### config.mk
export PLATFORM = asap7
export DESIGN_NAME = hazard_ctrl_flat
export DESIGN_NICKNAME = d
export VERILOG_FILES = /design/src/rtl/hazard_ctrl_pkg.sv /design/src/rtl/hazard_ctrl_if.sv /design/src/rtl/hazard_ctrl_md_counter.sv /design/src/rtl/hazard_ctrl.sv /design/src/flat_wrapper.sv
export SDC_FILE = /design/constraint.sdc
export NUM_CORES = 1
export LEC_CHECK = 0
export BUFFER_PORTS_ARGS = -buffer_cell BUFx2_ASAP7_75t_R
export CORE_ASPECT_RATIO = 1.1
export CORE_UTILIZATION = 25
export CORNER = BC
export CTS_BUF_LIST = BUFx16f_ASAP7_75t_R
export CTS_CLUSTER_DIAMETER = 40
export CTS_CLUSTER_SIZE = 12
export DETAILED_ROUTE_END_ITERATION = 12
export MAX_ROUTING_LAYER = M5
export SYNTH_ARGS = -nofsm -noshare
export SYNTH_HDL_FRONTEND = slang
export SYNTH_HIERARCHICAL = 1
export SYNTH_MINIMUM_KEEP_SIZE = 0
export SYNTH_SLANG_ARGS = --single-unit
### constraint.sdc
# times in ps, capacitances in fF
create_clock -name clk -period 230 [get_ports clk]
set_clock_uncertainty 20 [all_clocks]
set_input_delay 23 -clock clk [delete_from_list [all_inputs] [get_ports clk]]
set_output_delay 23 -clock clk [all_outputs]
set_load 0.5 [all_outputs]
### src/rtl/hazard_ctrl_pkg.sv
// Shared types and defaults for the pipeline hazard controller.
package hazard_ctrl_pkg;

    localparam int MUL_LAT_DEF = 4;
    localparam int DIV_LAT_DEF = 32;
    localparam int CNT_W_DEF   = 6;

    typedef enum logic [1:0] {
        ST_RUN,
        ST_MD,
        ST_XWAIT,
        ST_XFLUSH
    } hz_state_e;

    typedef struct packed {
        logic stall;
        logic bubble;
    } stage_ctl_t;

    // Register 0 is hard-wired, so it can never be the subject of an interlock.
    function automatic logic load_use(input logic [4:0] src1,
                                      input logic [4:0] src2,
                                      input logic [4:0] dst,
                                      input logic       is_load);
        return is_load && (dst != 5'd0) && ((src1 == dst) || (src2 == dst));
    endfunction

endpackage

### src/rtl/hazard_ctrl_if.sv
// Pipeline-side signal bundle of the hazard controller.
interface hazard_ctrl_if;
    logic [4:0] d_src1;
    logic [4:0] d_src2;
    logic [4:0] e_dst;
    logic       e_isLoad;
    logic [4:0] m_dst;
    logic       m_isLoad;
    logic       e_mdStart;
    logic       e_mdIsDiv;
    logic       d_useHiLo;
    logic       i_busy;
    logic       m_busy;
    logic       exception;
    logic       d_isERET;

    logic       F_stall;
    logic       D_stall;
    logic       E_stall;
    logic       M_stall;
    logic       W_stall;
    logic       D_bubble;
    logic       E_bubble;
    logic       M_bubble;
    logic       W_bubble;
    logic       redirect;
    logic       md_busy;

    modport master (
        output d_src1, d_src2, e_dst, e_isLoad, m_dst, m_isLoad,
               e_mdStart, e_mdIsDiv, d_useHiLo, i_busy, m_busy,
               exception, d_isERET,
        input  F_stall, D_stall, E_stall, M_stall, W_stall,
               D_bubble, E_bubble, M_bubble, W_bubble, redirect, md_busy
    );

    modport slave (
        input  d_src1, d_src2, e_dst, e_isLoad, m_dst, m_isLoad,
               e_mdStart, e_mdIsDiv, d_useHiLo, i_busy, m_busy,
               exception, d_isERET,
        output F_stall, D_stall, E_stall, M_stall, W_stall,
               D_bubble, E_bubble, M_bubble, W_bubble, redirect, md_busy
    );
endinterface

### src/rtl/hazard_ctrl_md_counter.sv
// Mul/div occupancy countdown: load, decrement, clear, zero flag.
module md_counter #(
    parameter int CNT_W = 6
) (
    input  logic             clk,
    input  logic             reset,
    input  logic             load,
    input  logic             dec,
    input  logic             clr,
    input  logic [CNT_W-1:0] load_val,
    output logic [CNT_W-1:0] cnt,
    output logic             zero
);

    always_ff @(posedge clk) begin
        if (reset || clr)
            cnt <= '0;
        else if (load)
            cnt <= load_val;
        else if (dec)
            cnt <= cnt - CNT_W'(1);
    end

    assign zero = (cnt == '0);

endmodule

### src/rtl/hazard_ctrl.sv
// Per-stage stall/bubble generation for the 5-stage core.
//   state  | meaning
//   RUN    | normal issue, only data/bus hazards apply
//   MD     | mul/div occupies E, counter counts down to 0
//   XWAIT  | exception/ERET seen, freezing until both buses idle
//   XFLUSH | one-cycle redirect with D/E/M flushed
module hazard_ctrl
    import hazard_ctrl_pkg::*;
#(
    parameter int MUL_LAT = MUL_LAT_DEF,
    parameter int DIV_LAT = DIV_LAT_DEF,
    parameter int CNT_W   = CNT_W_DEF
) (
    input  logic          clk,
    input  logic          reset,
    hazard_ctrl_if.slave  hz
);

    hz_state_e        state;
    logic             first_q;
    logic [CNT_W-1:0] cnt;
    logic             cnt_zero;
    logic             md_load;
    logic             md_dec;
    logic             md_clr;
    logic [CNT_W-1:0] md_load_val;
    logic             flush_evt;
    logic             busy_any;
    logic             md_hold;
    logic             lu_hit;
    logic             mask;
    logic             f_stall;
    stage_ctl_t       ctl_d, ctl_e, ctl_m, ctl_w;

    assign flush_evt = hz.exception | hz.d_isERET;
    assign busy_any  = hz.i_busy | hz.m_busy;

    // At counter 0 the unit finishes this cycle, so a waiting mul/div may issue.
    assign md_hold = (state == ST_MD) && !cnt_zero && (hz.d_useHiLo || hz.e_mdStart);
    assign lu_hit  = load_use(hz.d_src1, hz.d_src2, hz.e_dst, hz.e_isLoad) |
                     load_use(hz.d_src1, hz.d_src2, hz.m_dst, hz.m_isLoad);

    assign md_load_val = hz.e_mdIsDiv ? CNT_W'(DIV_LAT - 1) : CNT_W'(MUL_LAT - 1);
    assign md_clr      = (state == ST_XFLUSH);
    assign md_load     = hz.e_mdStart && !flush_evt &&
                         ((state == ST_RUN) || ((state == ST_MD) && cnt_zero));
    assign md_dec      = (state == ST_MD) && !flush_evt && !cnt_zero;

    md_counter #(.CNT_W(CNT_W)) u_md_counter (
        .clk      (clk),
        .reset    (reset),
        .load     (md_load),
        .dec      (md_dec),
        .clr      (md_clr),
        .load_val (md_load_val),
        .cnt      (cnt),
        .zero     (cnt_zero)
    );

    always_ff @(posedge clk) begin
        if (reset) begin
            state   <= ST_RUN;
            first_q <= 1'b1;
        end else begin
            first_q <= 1'b0;
            case (state)
                ST_RUN: begin
                    if (flush_evt)
                        state <= busy_any ? ST_XWAIT : ST_XFLUSH;
                    else if (hz.e_mdStart)
                        state <= ST_MD;
                end
                ST_MD: begin
                    if (flush_evt)
                        state <= busy_any ? ST_XWAIT : ST_XFLUSH;
                    else if (cnt_zero && !hz.e_mdStart)
                        state <= ST_RUN;
                end
                ST_XWAIT: begin
                    if (!busy_any)
                        state <= ST_XFLUSH;
                end
                ST_XFLUSH: state <= ST_RUN;
            endcase
        end
    end

    always_comb begin
        f_stall = 1'b0;
        ctl_d   = '0;
        ctl_e   = '0;
        ctl_m   = '0;
        ctl_w   = '0;
        if (state == ST_XFLUSH) begin
            ctl_d.bubble = 1'b1;
            ctl_e.bubble = 1'b1;
            ctl_m.bubble = 1'b1;
        end else if (state == ST_XWAIT) begin
            f_stall     = 1'b1;
            ctl_d.stall = 1'b1;
            ctl_e.stall = 1'b1;
            ctl_m.stall = 1'b1;
            ctl_w.stall = 1'b1;
        end else if (hz.m_busy) begin
            f_stall      = 1'b1;
            ctl_d.stall  = 1'b1;
            ctl_e.stall  = 1'b1;
            ctl_m.stall  = 1'b1;
            ctl_w.bubble = 1'b1;
        end else if (md_hold) begin
            f_stall      = 1'b1;
            ctl_d.stall  = 1'b1;
            ctl_e.stall  = 1'b1;
            ctl_m.bubble = 1'b1;
        end else if (lu_hit) begin
            f_stall      = 1'b1;
            ctl_d.stall  = 1'b1;
            ctl_e.bubble = 1'b1;
        end else if (hz.i_busy) begin
            f_stall      = 1'b1;
            ctl_d.bubble = 1'b1;
        end
    end

    // Outputs stay quiet during reset and for the first cycle out of it.
    assign mask = reset | first_q;

    assign hz.F_stall  = f_stall      & ~mask;
    assign hz.D_stall  = ctl_d.stall  & ~mask;
    assign hz.E_stall  = ctl_e.stall  & ~mask;
    assign hz.M_stall  = ctl_m.stall  & ~mask;
    assign hz.W_stall  = ctl_w.stall  & ~mask;
    assign hz.D_bubble = ctl_d.bubble & ~mask;
    assign hz.E_bubble = ctl_e.bubble & ~mask;
    assign hz.M_bubble = ctl_m.bubble & ~mask;
    assign hz.W_bubble = ctl_w.bubble & ~mask;
    assign hz.redirect = (state == ST_XFLUSH) & ~mask;
    assign hz.md_busy  = (state == ST_MD) & ~mask;

endmodule

### src/flat_wrapper.sv
// flat-port wrapper written by rule: the top's interface ports become plain ports
module hazard_ctrl_flat import hazard_ctrl_pkg::*;
#(
    parameter int MUL_LAT = MUL_LAT_DEF,
    parameter int DIV_LAT = DIV_LAT_DEF,
    parameter int CNT_W   = CNT_W_DEF
)
  (clk, reset, hz_d_src1, hz_d_src2, hz_e_dst, hz_e_isLoad, hz_m_dst, hz_m_isLoad, hz_e_mdStart, hz_e_mdIsDiv, hz_d_useHiLo, hz_i_busy, hz_m_busy, hz_exception, hz_d_isERET, hz_F_stall, hz_D_stall, hz_E_stall, hz_M_stall, hz_W_stall, hz_D_bubble, hz_E_bubble, hz_M_bubble, hz_W_bubble, hz_redirect, hz_md_busy);
  hazard_ctrl_if hz_i ();
  input  logic clk;
  input  logic reset;
  input wire logic [$bits(hz_i.d_src1)-1:0] hz_d_src1;
  input wire logic [$bits(hz_i.d_src2)-1:0] hz_d_src2;
  input wire logic [$bits(hz_i.e_dst)-1:0] hz_e_dst;
  input wire logic [$bits(hz_i.e_isLoad)-1:0] hz_e_isLoad;
  input wire logic [$bits(hz_i.m_dst)-1:0] hz_m_dst;
  input wire logic [$bits(hz_i.m_isLoad)-1:0] hz_m_isLoad;
  input wire logic [$bits(hz_i.e_mdStart)-1:0] hz_e_mdStart;
  input wire logic [$bits(hz_i.e_mdIsDiv)-1:0] hz_e_mdIsDiv;
  input wire logic [$bits(hz_i.d_useHiLo)-1:0] hz_d_useHiLo;
  input wire logic [$bits(hz_i.i_busy)-1:0] hz_i_busy;
  input wire logic [$bits(hz_i.m_busy)-1:0] hz_m_busy;
  input wire logic [$bits(hz_i.exception)-1:0] hz_exception;
  input wire logic [$bits(hz_i.d_isERET)-1:0] hz_d_isERET;
  output wire logic [$bits(hz_i.F_stall)-1:0] hz_F_stall;
  output wire logic [$bits(hz_i.D_stall)-1:0] hz_D_stall;
  output wire logic [$bits(hz_i.E_stall)-1:0] hz_E_stall;
  output wire logic [$bits(hz_i.M_stall)-1:0] hz_M_stall;
  output wire logic [$bits(hz_i.W_stall)-1:0] hz_W_stall;
  output wire logic [$bits(hz_i.D_bubble)-1:0] hz_D_bubble;
  output wire logic [$bits(hz_i.E_bubble)-1:0] hz_E_bubble;
  output wire logic [$bits(hz_i.M_bubble)-1:0] hz_M_bubble;
  output wire logic [$bits(hz_i.W_bubble)-1:0] hz_W_bubble;
  output wire logic [$bits(hz_i.redirect)-1:0] hz_redirect;
  output wire logic [$bits(hz_i.md_busy)-1:0] hz_md_busy;
  assign hz_i.d_src1 = hz_d_src1;
  assign hz_i.d_src2 = hz_d_src2;
  assign hz_i.e_dst = hz_e_dst;
  assign hz_i.e_isLoad = hz_e_isLoad;
  assign hz_i.m_dst = hz_m_dst;
  assign hz_i.m_isLoad = hz_m_isLoad;
  assign hz_i.e_mdStart = hz_e_mdStart;
  assign hz_i.e_mdIsDiv = hz_e_mdIsDiv;
  assign hz_i.d_useHiLo = hz_d_useHiLo;
  assign hz_i.i_busy = hz_i_busy;
  assign hz_i.m_busy = hz_m_busy;
  assign hz_i.exception = hz_exception;
  assign hz_i.d_isERET = hz_d_isERET;
  assign hz_F_stall = hz_i.F_stall;
  assign hz_D_stall = hz_i.D_stall;
  assign hz_E_stall = hz_i.E_stall;
  assign hz_M_stall = hz_i.M_stall;
  assign hz_W_stall = hz_i.W_stall;
  assign hz_D_bubble = hz_i.D_bubble;
  assign hz_E_bubble = hz_i.E_bubble;
  assign hz_M_bubble = hz_i.M_bubble;
  assign hz_W_bubble = hz_i.W_bubble;
  assign hz_redirect = hz_i.redirect;
  assign hz_md_busy = hz_i.md_busy;
  hazard_ctrl #(.MUL_LAT(MUL_LAT), .DIV_LAT(DIV_LAT), .CNT_W(CNT_W)) u_core (.clk(clk), .reset(reset), .hz(hz_i));
endmodule
==> out/qor.csv, run 1 <==
stage,metric,value,unit
status,status,"finished, violations left",
status,violations,negative setup slack,
power,leakage,0.0159,uW
setup_path,crit_family,simple AND/OR/NAND/NOR gates,
timing,setup_viol,11,
power,p_per_area,14100,nW/um2
timing,rsz0062_at_grt,yes,
timing,slew_headroom,81.2,%
place,pre_cts_slack,-10.4,ps
route,wl_per_cell,1.50,um
run,drv_cap,0,
timing,setup_tns,-268,ps
route,routedLengthm2,151,um
timing,worst_pin_slew,60.2,ps
global_routing,track_usage,6.22,%
global_routing,grt_pass1_wl,566,um
setup_path,worst-path-max-fanout,4,
die,num_rows,29,
synthesis,syn_avg_cell_area,0.124,um2
finish,num-fill-cells,289,
finish,antenna_cells,0,
clocking,cts_tree,built,
timing,fin_ws,-38.3,ps
min_path,hp-class,in -> reg,
setup_path,crit_chain,AND3x1 -> AND4x2 -> NOR2x2 -> OA211x2 -> OR3x2 -> OR2x2 -> OA21x2 -> BUFx3,
finish,fin_nets,212,
global_routing,grt_pass1_vias,1317,
die,die_w,9.38,um
clocking,h-tree-depth,1,
place,gp_congestion,0.626,
route,wl_m3,156,um
route,post_drt_via_cell_ratio,5.50,
setup_path,endpoint_kind,output pin,
synthesis,ys_warn_count,34,
timing,fmaxAchievable,3730,MHz
setup_path,crit_buf_inv,1,
timing,period_minus_slack,268,ps
clocking,path_clk_slew,6,ps
finish,final_layout_size_suffix_gt1_share,61.7,%
timing,hold_viol_final,0,
finish,finalInstanceArea,21.9,um2
place,placed_cells,230,
global_routing,grt_max_degree,10,
synthesis,synth_area,15.0,um2
clocking,clock_sinks,9,
route,first_pass_iters,3,
setup_path,cpMaxStageDelayCell,DFFHQNx1,
global_routing,grt-ovfl-total,0,
setup_path,arrival,225,ps
route,num_vias,1308,
die,die-area,94.8,um2
synthesis,syn_inst,121,
route,dr.first_iter.drc_count,29,
route,drc,0,
finish,final_cells,238,
finish,layout-area-overhead-vs-synth,46.1,%
finish,multiInputGateArea,11.5,um2
timing,fin_crit_sh,117,%
die,die_h,10.1,um
setup_path,required,187,ps
setup_path,cp-start-kind,flip-flop,
timing,maxSlewViolCount,0,
clocking,cts_buffers,3,
route,postRouteAntennaNets,0,
place,io_buffers,41,
setup_path,worstSetupPathType,reg -> out,
clocking,cts-root-buf,BUFx16f,
place,hpwl,305,um
route,m4_length,39,um
power,vdd_drop_max,3720,uV
clocking,insertion_delay,27,ps
clocking,cts.path.max_buffers,2,
setup_path,max_stage_delay,37,ps
finish,postLayoutCoreUtil,38.0,%
route,wl,357,um
die,core-area,57.5,um2
die,io_pins,42,
place,placed_area,20.4,um2
finish,regArea,2.62,um2
die,initial_core_util,26.0,%
[worst reg2reg max path: cells and delay by family (launching register included)]
| kind | cells | stage delay [ps] |
|---|---|---|
| AND/OR/NAND/NOR | 7 | 138 |
| flip-flops | 1 | 37 |
| buffers and inverters | 4 | 55 |
[per-stage QoR]
stage,hold slack [ps],total power [uW]
2_1_floorplan,-6.20,123
3_3_place_gp,17.7,152
3_5_place_dp,17.8,152
4_1_cts,2.32,309
5_1_grt,4.11,316
6_report,3.22,308
[area by class of cell]
cell class	count	share of cell area [%]
tap	58	7.74
inverter	9	1.80
multi-input combinational	98	52.8
clock buffer	3	4.40
tie	3	0.600
clock inverter	1	0.267
timing repair buffer	57	20.3
sequential	9	12.0
[power breakdown]
part | internal (uW) | total (uW) | leakage (uW) | switching, uW
logic | 52.9 | 87.9 | 0.0135 | 35.0
registers | 63.2 | 66.0 | 0.00146 | 2.88
clock network | 120 | 154 | 0.00101 | 34.4
total | 236 | 308 | 0.0159 | 72.2
[placed cells by master (no fill, tap or decap), drive strengths merged, types with 3 or more instances in the layout]
cell / count
AND2: 9
AND3: 9
AND4: 3
AND5: 6
AO21: 7
BUF: 60
DFFHQN: 9
INV: 10
NOR2: 10
OA21: 4
OA211: 5
OR3: 6
OR4: 3
XNOR2: 22
[layer usage]
layer	GRT usage [%]	up-vias	share of wire (%)
M7	-	-	0
M6	-	0	0
M5	1.01	0	2.8
M4	2.90	15	11
M3	8.82	81	44
M2	10.6	665	42
M1	-	547	-
[final timing paths]
path | from | end | slack, ps | cells past startpoint
min reg2reg | u_core/state[1] | u_core/state[1] | 45 | 2
min | hz_e_mdIsDiv | u_core/u_md_counter/cnt[2] | 3 | 3
max reg2reg | u_core/u_md_counter/cnt[3] | u_core/u_md_counter/cnt[4] | -25 | 11
max | u_core/u_md_counter/cnt[3] | hz_F_stall | -38 | 8
[what timing repair did]
action	in CTS	in global routing
hold buffers	2	0
setup endpoints to repair	5	11
setup buffers	1	1
gates resized for setup	6	1
pin swaps	1	2
hold endpoints to repair	4	0
[state kept, by name, summed over array words and instances, names as in the netlist]
name,cells
u_core/u_md_counter/cnt,6
u_core/state,2
u_core/first_q,1
No activity file was read; power rests on OpenSTA's default activity.
==> inputs of run 2 (changes only) <==
Settings changed: BUFFER_PORTS_ARGS -buffer_cell BUFx2_ASAP7_75t_R to unset, DONT_BUFFER_PORTS set to 1.
Clock period 230 ps to 295 ps, I/O delays scaled along.
==> run 2 against run 1 <==
  * Combinational power down 50%
  * Core utilization down 7.4 points
  * Largest cell class unchanged
  * Critical path depth down 1
  * Final cell count down 22%
  * The flow now finishes without violations
  * Via count down 13%
  * Sequential power down 19%
  * First-iteration DRC count down 79%
  * Worst hold slack worse by 2.6 ps
  * Clock power down 23%
  * Die area unchanged
==> out/qor.csv, run 2 (synthesized netlist as in run 1, its figures left out) <==
stage,metric,value,unit,change
setup_path,crit_chain,AND3x1 -> AND4x1 -> NOR2x2 -> OA211x2 -> OR3x2 -> OR2x2 -> OA21x2,,
power,leakage,0.0121,uW,-24%
setup_path,cpMaxStageDelayCell,DFFHQNx1,,
setup_path,crit_buf_inv,0,,-1
setup_path,endpoint_kind,output pin,,
finish,final_layout_size_suffix_gt1_share,44.1,%,-18 points
timing,period_minus_slack,287,ps,
clocking,path_clk_slew,6,ps,about the same
clocking,cts_buffers,3,,unchanged
route,wl,323,um,-9.5%
die,initial_core_util,26.0,%,unchanged
setup_path,cp-start-kind,flip-flop,,
die,num_rows,29,,unchanged
global_routing,grt_pass1_vias,1111,,-16%
power,p_per_area,12300,nW/um2,-13%
clocking,cts_resized,0,,-6
global_routing,grt-ovfl-total,0,,unchanged
setup_path,crit_family,simple AND/OR/NAND/NOR gates,,
setup_path,cp.depth,7,,-1
setup_path,arrival,237,ps,+12 ps
timing,worst_pin_slew,64.3,ps,+4.01 ps
setup_path,crit_start,u_core/u_md_counter/cnt[4],,
timing,fin_crit_sh,97.2,%,
place,gp_congestion,0.661,,+5.6%
timing,hold_viol_final,0,,unchanged
clocking,cts_tree,built,,
min_path,hp-start,hz_exception,,
clocking,cts.path.max_buffers,2,,unchanged
finish,regMostFlops,u_core/u_md_counter/cnt,,
global_routing,grt_max_degree,12,,+2
status,status,"complete, no violations",,
min_path,hp-class,in -> reg,,
clocking,clock_sinks,9,,unchanged
route,num_vias,1143,,-13%
timing,fmaxAchievable,3490,MHz,
timing,setup_tns,0,ps,+268 ps
place,hpwl,265,um,-13%
setup_path,worst-path-max-fanout,5,,+1
setup_path,r2r-start,u_core/u_md_counter/cnt[4],,
power,finalPower,216,uW,-30%
clocking,h-tree-depth,1,,unchanged
die,die-area,94.8,um2,unchanged
finish,largest_reg_flops,6,,unchanged
timing,maxSlewViolCount,0,,unchanged
clocking,cts_setup_buffers,0,,-1
timing,slew_headroom,79.9,%,-1.3 points
setup_path,worstSetupPathType,reg -> out,,
clocking,insertion_delay,27,ps,about the same
die,core-area,57.5,um2,unchanged
min_path,worstHoldPathCells,2,,-1
finish,antenna_cells,0,,unchanged
route,first_pass_iters,3,,unchanged
finish,reg_top3,"u_core/u_md_counter/cnt (6), u_core/state (2), u_core/first_q (1)",,
global_routing,grt_pass1_wl,503,um,-11%
finish,mostFrequentLayoutCells,"XNOR2x2, INVx1, AND2x2, AND3x1, DFFHQNx1",,
power,vdd_drop_max,1990,uV,-46%
route,dr.first_iter.drc_count,6,,-79%
route,wl_per_cell,1.75,um,+16%
route,drc,0,,unchanged
clocking,holdBufCountCts,4,,+2
setup_path,ff2ff_path_depth,8,,-3
die,die_h,10.1,um,unchanged
setup_path,max_stage_delay,47,ps,+10 ps
route,post_drt_via_cell_ratio,6.18,,+12%
die,io_pins,42,,unchanged
timing,fin_ws,8.17,ps,+46.5 ps
route,postRouteAntennaNets,0,,unchanged
clocking,cts-root-buf,BUFx16f,,
finish,layout_commonest_cell,XNOR2x2,,
finish,fin_nets,159,,-25%
place,pre_cts_slack,31.9,ps,+42.2 ps
place,io_buffers,0,,-100%
timing,rsz0062_at_grt,no,,
timing,setup_viol,0,,-11
global_routing,track_usage,5.60,%,-0.63 points
setup_path,required,246,ps,+58 ps
die,die_w,9.38,um,unchanged
finish,layout-area-overhead-vs-synth,17.7,%,
run,drv_cap,0,,unchanged
-- run 2: changes by cell type in the layout (fill, tap and decap cells not counted), sizes merged --
cell / change
BUF: -53
-- run 2: per-layer routing --
| metal | global-route usage [%] | wire, um |
|---|---|---|
| M2 | 6.42 | 92 |
| M3 | 8.82 | 151 |
| M4 | 3.68 | 55 |
| M5 | 2.25 | 24 |
| M6 | - | 0 |
| M7 | - | 0 |
-- run 2: worst paths after layout --
check                                     to  slack [ps]
setup / recovery                  hz_F_stall           8
hold / removal               u_core/state[1]         0.6
setup reg to reg  u_core/u_md_counter/cnt[5]          31
hold reg to reg              u_core/state[1]          38
-- run 2: cell type report --
type                    instances  area [um2]
fillers                       269        39.9
multi-input cells              98        11.5
flip-flops and latches          9        2.62
well taps                      58        1.69
clock buffers                   3       0.962
inverters                       9       0.394
repair buffers                  4       0.292
tie cells                       3       0.131
clock inverters                 1      0.0437
-- run 2: stage by stage --
step           area [um2]  util [%]  hold slack (ps)  cells
2_1_floorplan        15.0         -            0.302    122
3_3_place_gp         16.3      28.4             1.04    177
3_5_place_dp         16.3      28.4             1.01    177
4_1_cts              17.6      30.6            0.151    185
5_1_grt              17.6      30.6            0.825    185
6_report             17.6      30.6            0.596    185
-- run 2: worst reg2reg max path, stage by stage (launching register included) --
cell,delay [ps]
DFFHQNx1,47
AND3x1,23
AND4x1,34
NOR2x2,12
INVx1,9
AND4x1,47
INVx1,22
AND5x1,23
OR3x2,23
-- run 2: report_power, final --
group	internal, uW	switching (uW)	leakage [uW]	total (uW)
registers	49.3	4.14	0.00146	53.4
clock network	93.1	25.7	0.000995	119
logic	27.8	15.7	0.00963	43.6
==> inputs of run 3 (changes only) <==
Settings changed: CTS_BUF_LIST BUFx16f_ASAP7_75t_R to unset.
==> run 3 against run 2 <==
  * Combinational power increased by 3%
  * Critical endpoint unchanged
  * Largest cell class unchanged
  * Design area fell by 2.6%
  * Global-route usage down 0.11 points
  * Routed wire length decreased by 0.31%
  * Worst hold slack better by 2.8 ps
  * Largest power group is now registers
  * Critical path type unchanged
  * Fmax rose by 0.99%
==> out/qor.csv, run 3 (synthesized netlist as in run 1, its figures left out) <==
stage,metric,value,unit,change
timing,maxSlewViolCount,0,,unchanged
timing,period_minus_slack,284,ps,-2.81 ps
route,dr.first_iter.drc_count,8,,+2
clocking,insertion_delay,29,ps,about the same
finish,antenna_cells,0,,unchanged
global_routing,use_m3,8.76,%,-0.068 points
global_routing,grt_pass1_vias,1124,,+1.2%
setup_path,cpMaxStageDelayCell,DFFHQNx2,,
finish,layout_commonest_cell,XNOR2x2,,
finish,largest_reg_flops,6,,unchanged
setup_path,endpoint_kind,output pin,,
finish,num-fill-cells,275,,+2.2%
clocking,cts_buffers,3,,unchanged
global_routing,track_usage,5.49,%,-0.11 points
route,wl_per_cell,1.71,um,-1.9%
setup_path,arrival,235,ps,-3 ps
min_path,hp-class,in -> reg,,
timing,rsz0062_at_grt,no,,
clocking,path_clk_slew,13,ps,+6 ps
clocking,clock_sinks,9,,unchanged
route,first_pass_iters,2,,-1
global_routing,grt_pass1_wl,501,um,-0.40%
clocking,cts_setup_buffers,0,,unchanged
die,io_pins,42,,unchanged
timing,worst_pin_slew,64.0,ps,-0.287 ps
die,die_w,9.38,um,unchanged
route,wl_m3,152,um,+0.66%
place,io_buffers,0,,unchanged
timing,fin_ws,11.0,ps,+2.81 ps
timing,fin_crit_sh,96.3,%,-0.95 points
run,drv_cap,0,,unchanged
finish,finalInstanceArea,17.1,um2,-2.6%
global_routing,grt_use_m2,6.68,%,+0.27 points
finish,regArea,2.64,um2,+0.56%
global_routing,grt-ovfl-total,0,,unchanged
route,postRouteAntennaNets,0,,unchanged
die,die_h,10.1,um,unchanged
setup_path,cp-start-kind,flip-flop,,
clocking,h-tree-depth,1,,unchanged
clocking,cts-root-buf,BUFx2,,
finish,final_layout_size_suffix_gt1_share,47.7,%,+3.6 points
route,routedLengthm2,94,um,+2.2%
route,num_vias,1148,,+0.44%
power,vdd_drop_max,1060,uV,-47%
place,placed_cells,177,,unchanged
global_routing,use_m4,3.42,%,-0.26 points
setup_path,worstSetupPathType,reg -> out,,
setup_path,max_stage_delay,48,ps,about the same
finish,mostFrequentLayoutCells,"XNOR2x2, BUFx2, INVx1, AND2x2, AND3x1",,
die,die-area,94.8,um2,unchanged
timing,hold_viol_final,0,,unchanged
finish,reg_top3,"u_core/u_md_counter/cnt (6), u_core/state (2), u_core/first_q (1)",,
finish,layout-area-overhead-vs-synth,14.6,%,
setup_path,worst-path-max-fanout,5,,unchanged
route,m4_length,52,um,-5.5%
global_routing,grt_max_degree,12,,unchanged
clocking,cts.path.max_buffers,2,,unchanged
finish,regMostFlops,u_core/u_md_counter/cnt,,
die,initial_core_util,26.0,%,unchanged
place,hpwl,265,um,unchanged
place,pre_cts_slack,31.9,ps,unchanged
timing,fmaxAchievable,3520,MHz,+0.99%
timing,setup_viol,0,,unchanged
finish,postLayoutCoreUtil,29.8,%,-0.81 points
setup_path,required,246,ps,about the same
timing,slew_headroom,80.0,%,+0.090 points
setup_path,crit_chain,AND3x1 -> AND4x2 -> NOR2x2 -> OA211x2 -> OR3x2 -> OR2x2 -> OA21x2,,
status,status,"complete, no violations",,
route,wl,322,um,-0.31%
global_routing,grt-busiest-layer,M3,,
finish,final_cells,188,,+1.6%
power,leakage,0.0115,uW,-4.9%
route,post_drt_via_cell_ratio,6.11,,-1.2%
die,num_rows,29,,unchanged
timing,setup_tns,0,ps,unchanged
finish,fin_nets,162,,+1.9%
place,placed_area,16.3,um2,unchanged
power,p_per_area,7690,nW/um2,-37%
finish,multiInputGateArea,11.5,um2,+0.13%
place,gp_congestion,0.661,,unchanged
die,core-area,57.5,um2,unchanged
clocking,cts_tree,built,,
route,drc,0,,unchanged
-- run 3: cell types whose count changed in the layout (fill, tap and decap cells not counted), sizes merged --
cell / delta
INV: -1
BUF: +4
-- run 3: area by class of cell --
type	instances	area share, %
Multi-Input combinational cell	98	67.0
Sequential cell	9	15.4
Tap cell	58	9.86
Timing Repair Buffer	7	2.98
Inverter	9	2.30
Clock buffer	4	1.70
Tie cell	3	0.765
-- run 3: report_power, final --
group          switching, uW  internal [uW]
clock                   16.3           17.9
combinational           16.0           28.8
sequential              4.16           48.7
total                   36.5           95.4
-- run 3: worst paths after layout --
kind,from,endpoint,slack [ps],cells past startpoint
hold / removal,hz_e_mdIsDiv,u_core/u_md_counter/cnt[4],3,2
hold reg to reg,u_core/state[1],u_core/state[1],39,1
setup reg to reg,u_core/u_md_counter/cnt[4],u_core/u_md_counter/cnt[5],39,8
setup / recovery,u_core/u_md_counter/cnt[4],hz_F_stall,11,7
-- run 3: what timing repair did --
| action | 4_1_cts | 5_1_grt |
|---|---|---|
| hold buffers | 7 | 0 |
| gates resized for setup | 0 | 2 |
| endpoints found under the hold margin | 7 | 0 |
| setup endpoints to repair | 0 | 2 |
-- run 3: worst max-delay path, delay by kind of cell (launching register included) --
| family | cells | cell delay (ps) |
|---|---|---|
| AOI/OAI and AO/OA | 2 | 45 |
| DFF | 1 | 48 |
| and+or+nand+nor | 5 | 112 |
-- run 3: metal layers --
metal	up-vias	share of wire [%]
M4	24	16
M2	591	29
M1	447	-
M6	0	0
M3	86	47
M5	0	6.8
M7	-	0
-- run 3: metrics by stage --
stage	power [uW]	hold slack [ps]
after floorplan	95.4	0.302
after global placement	95.1	1.04
after detailed placement	95.7	1.01
after CTS	132	0.604
after global routing	136	2.37
final	132	3.36
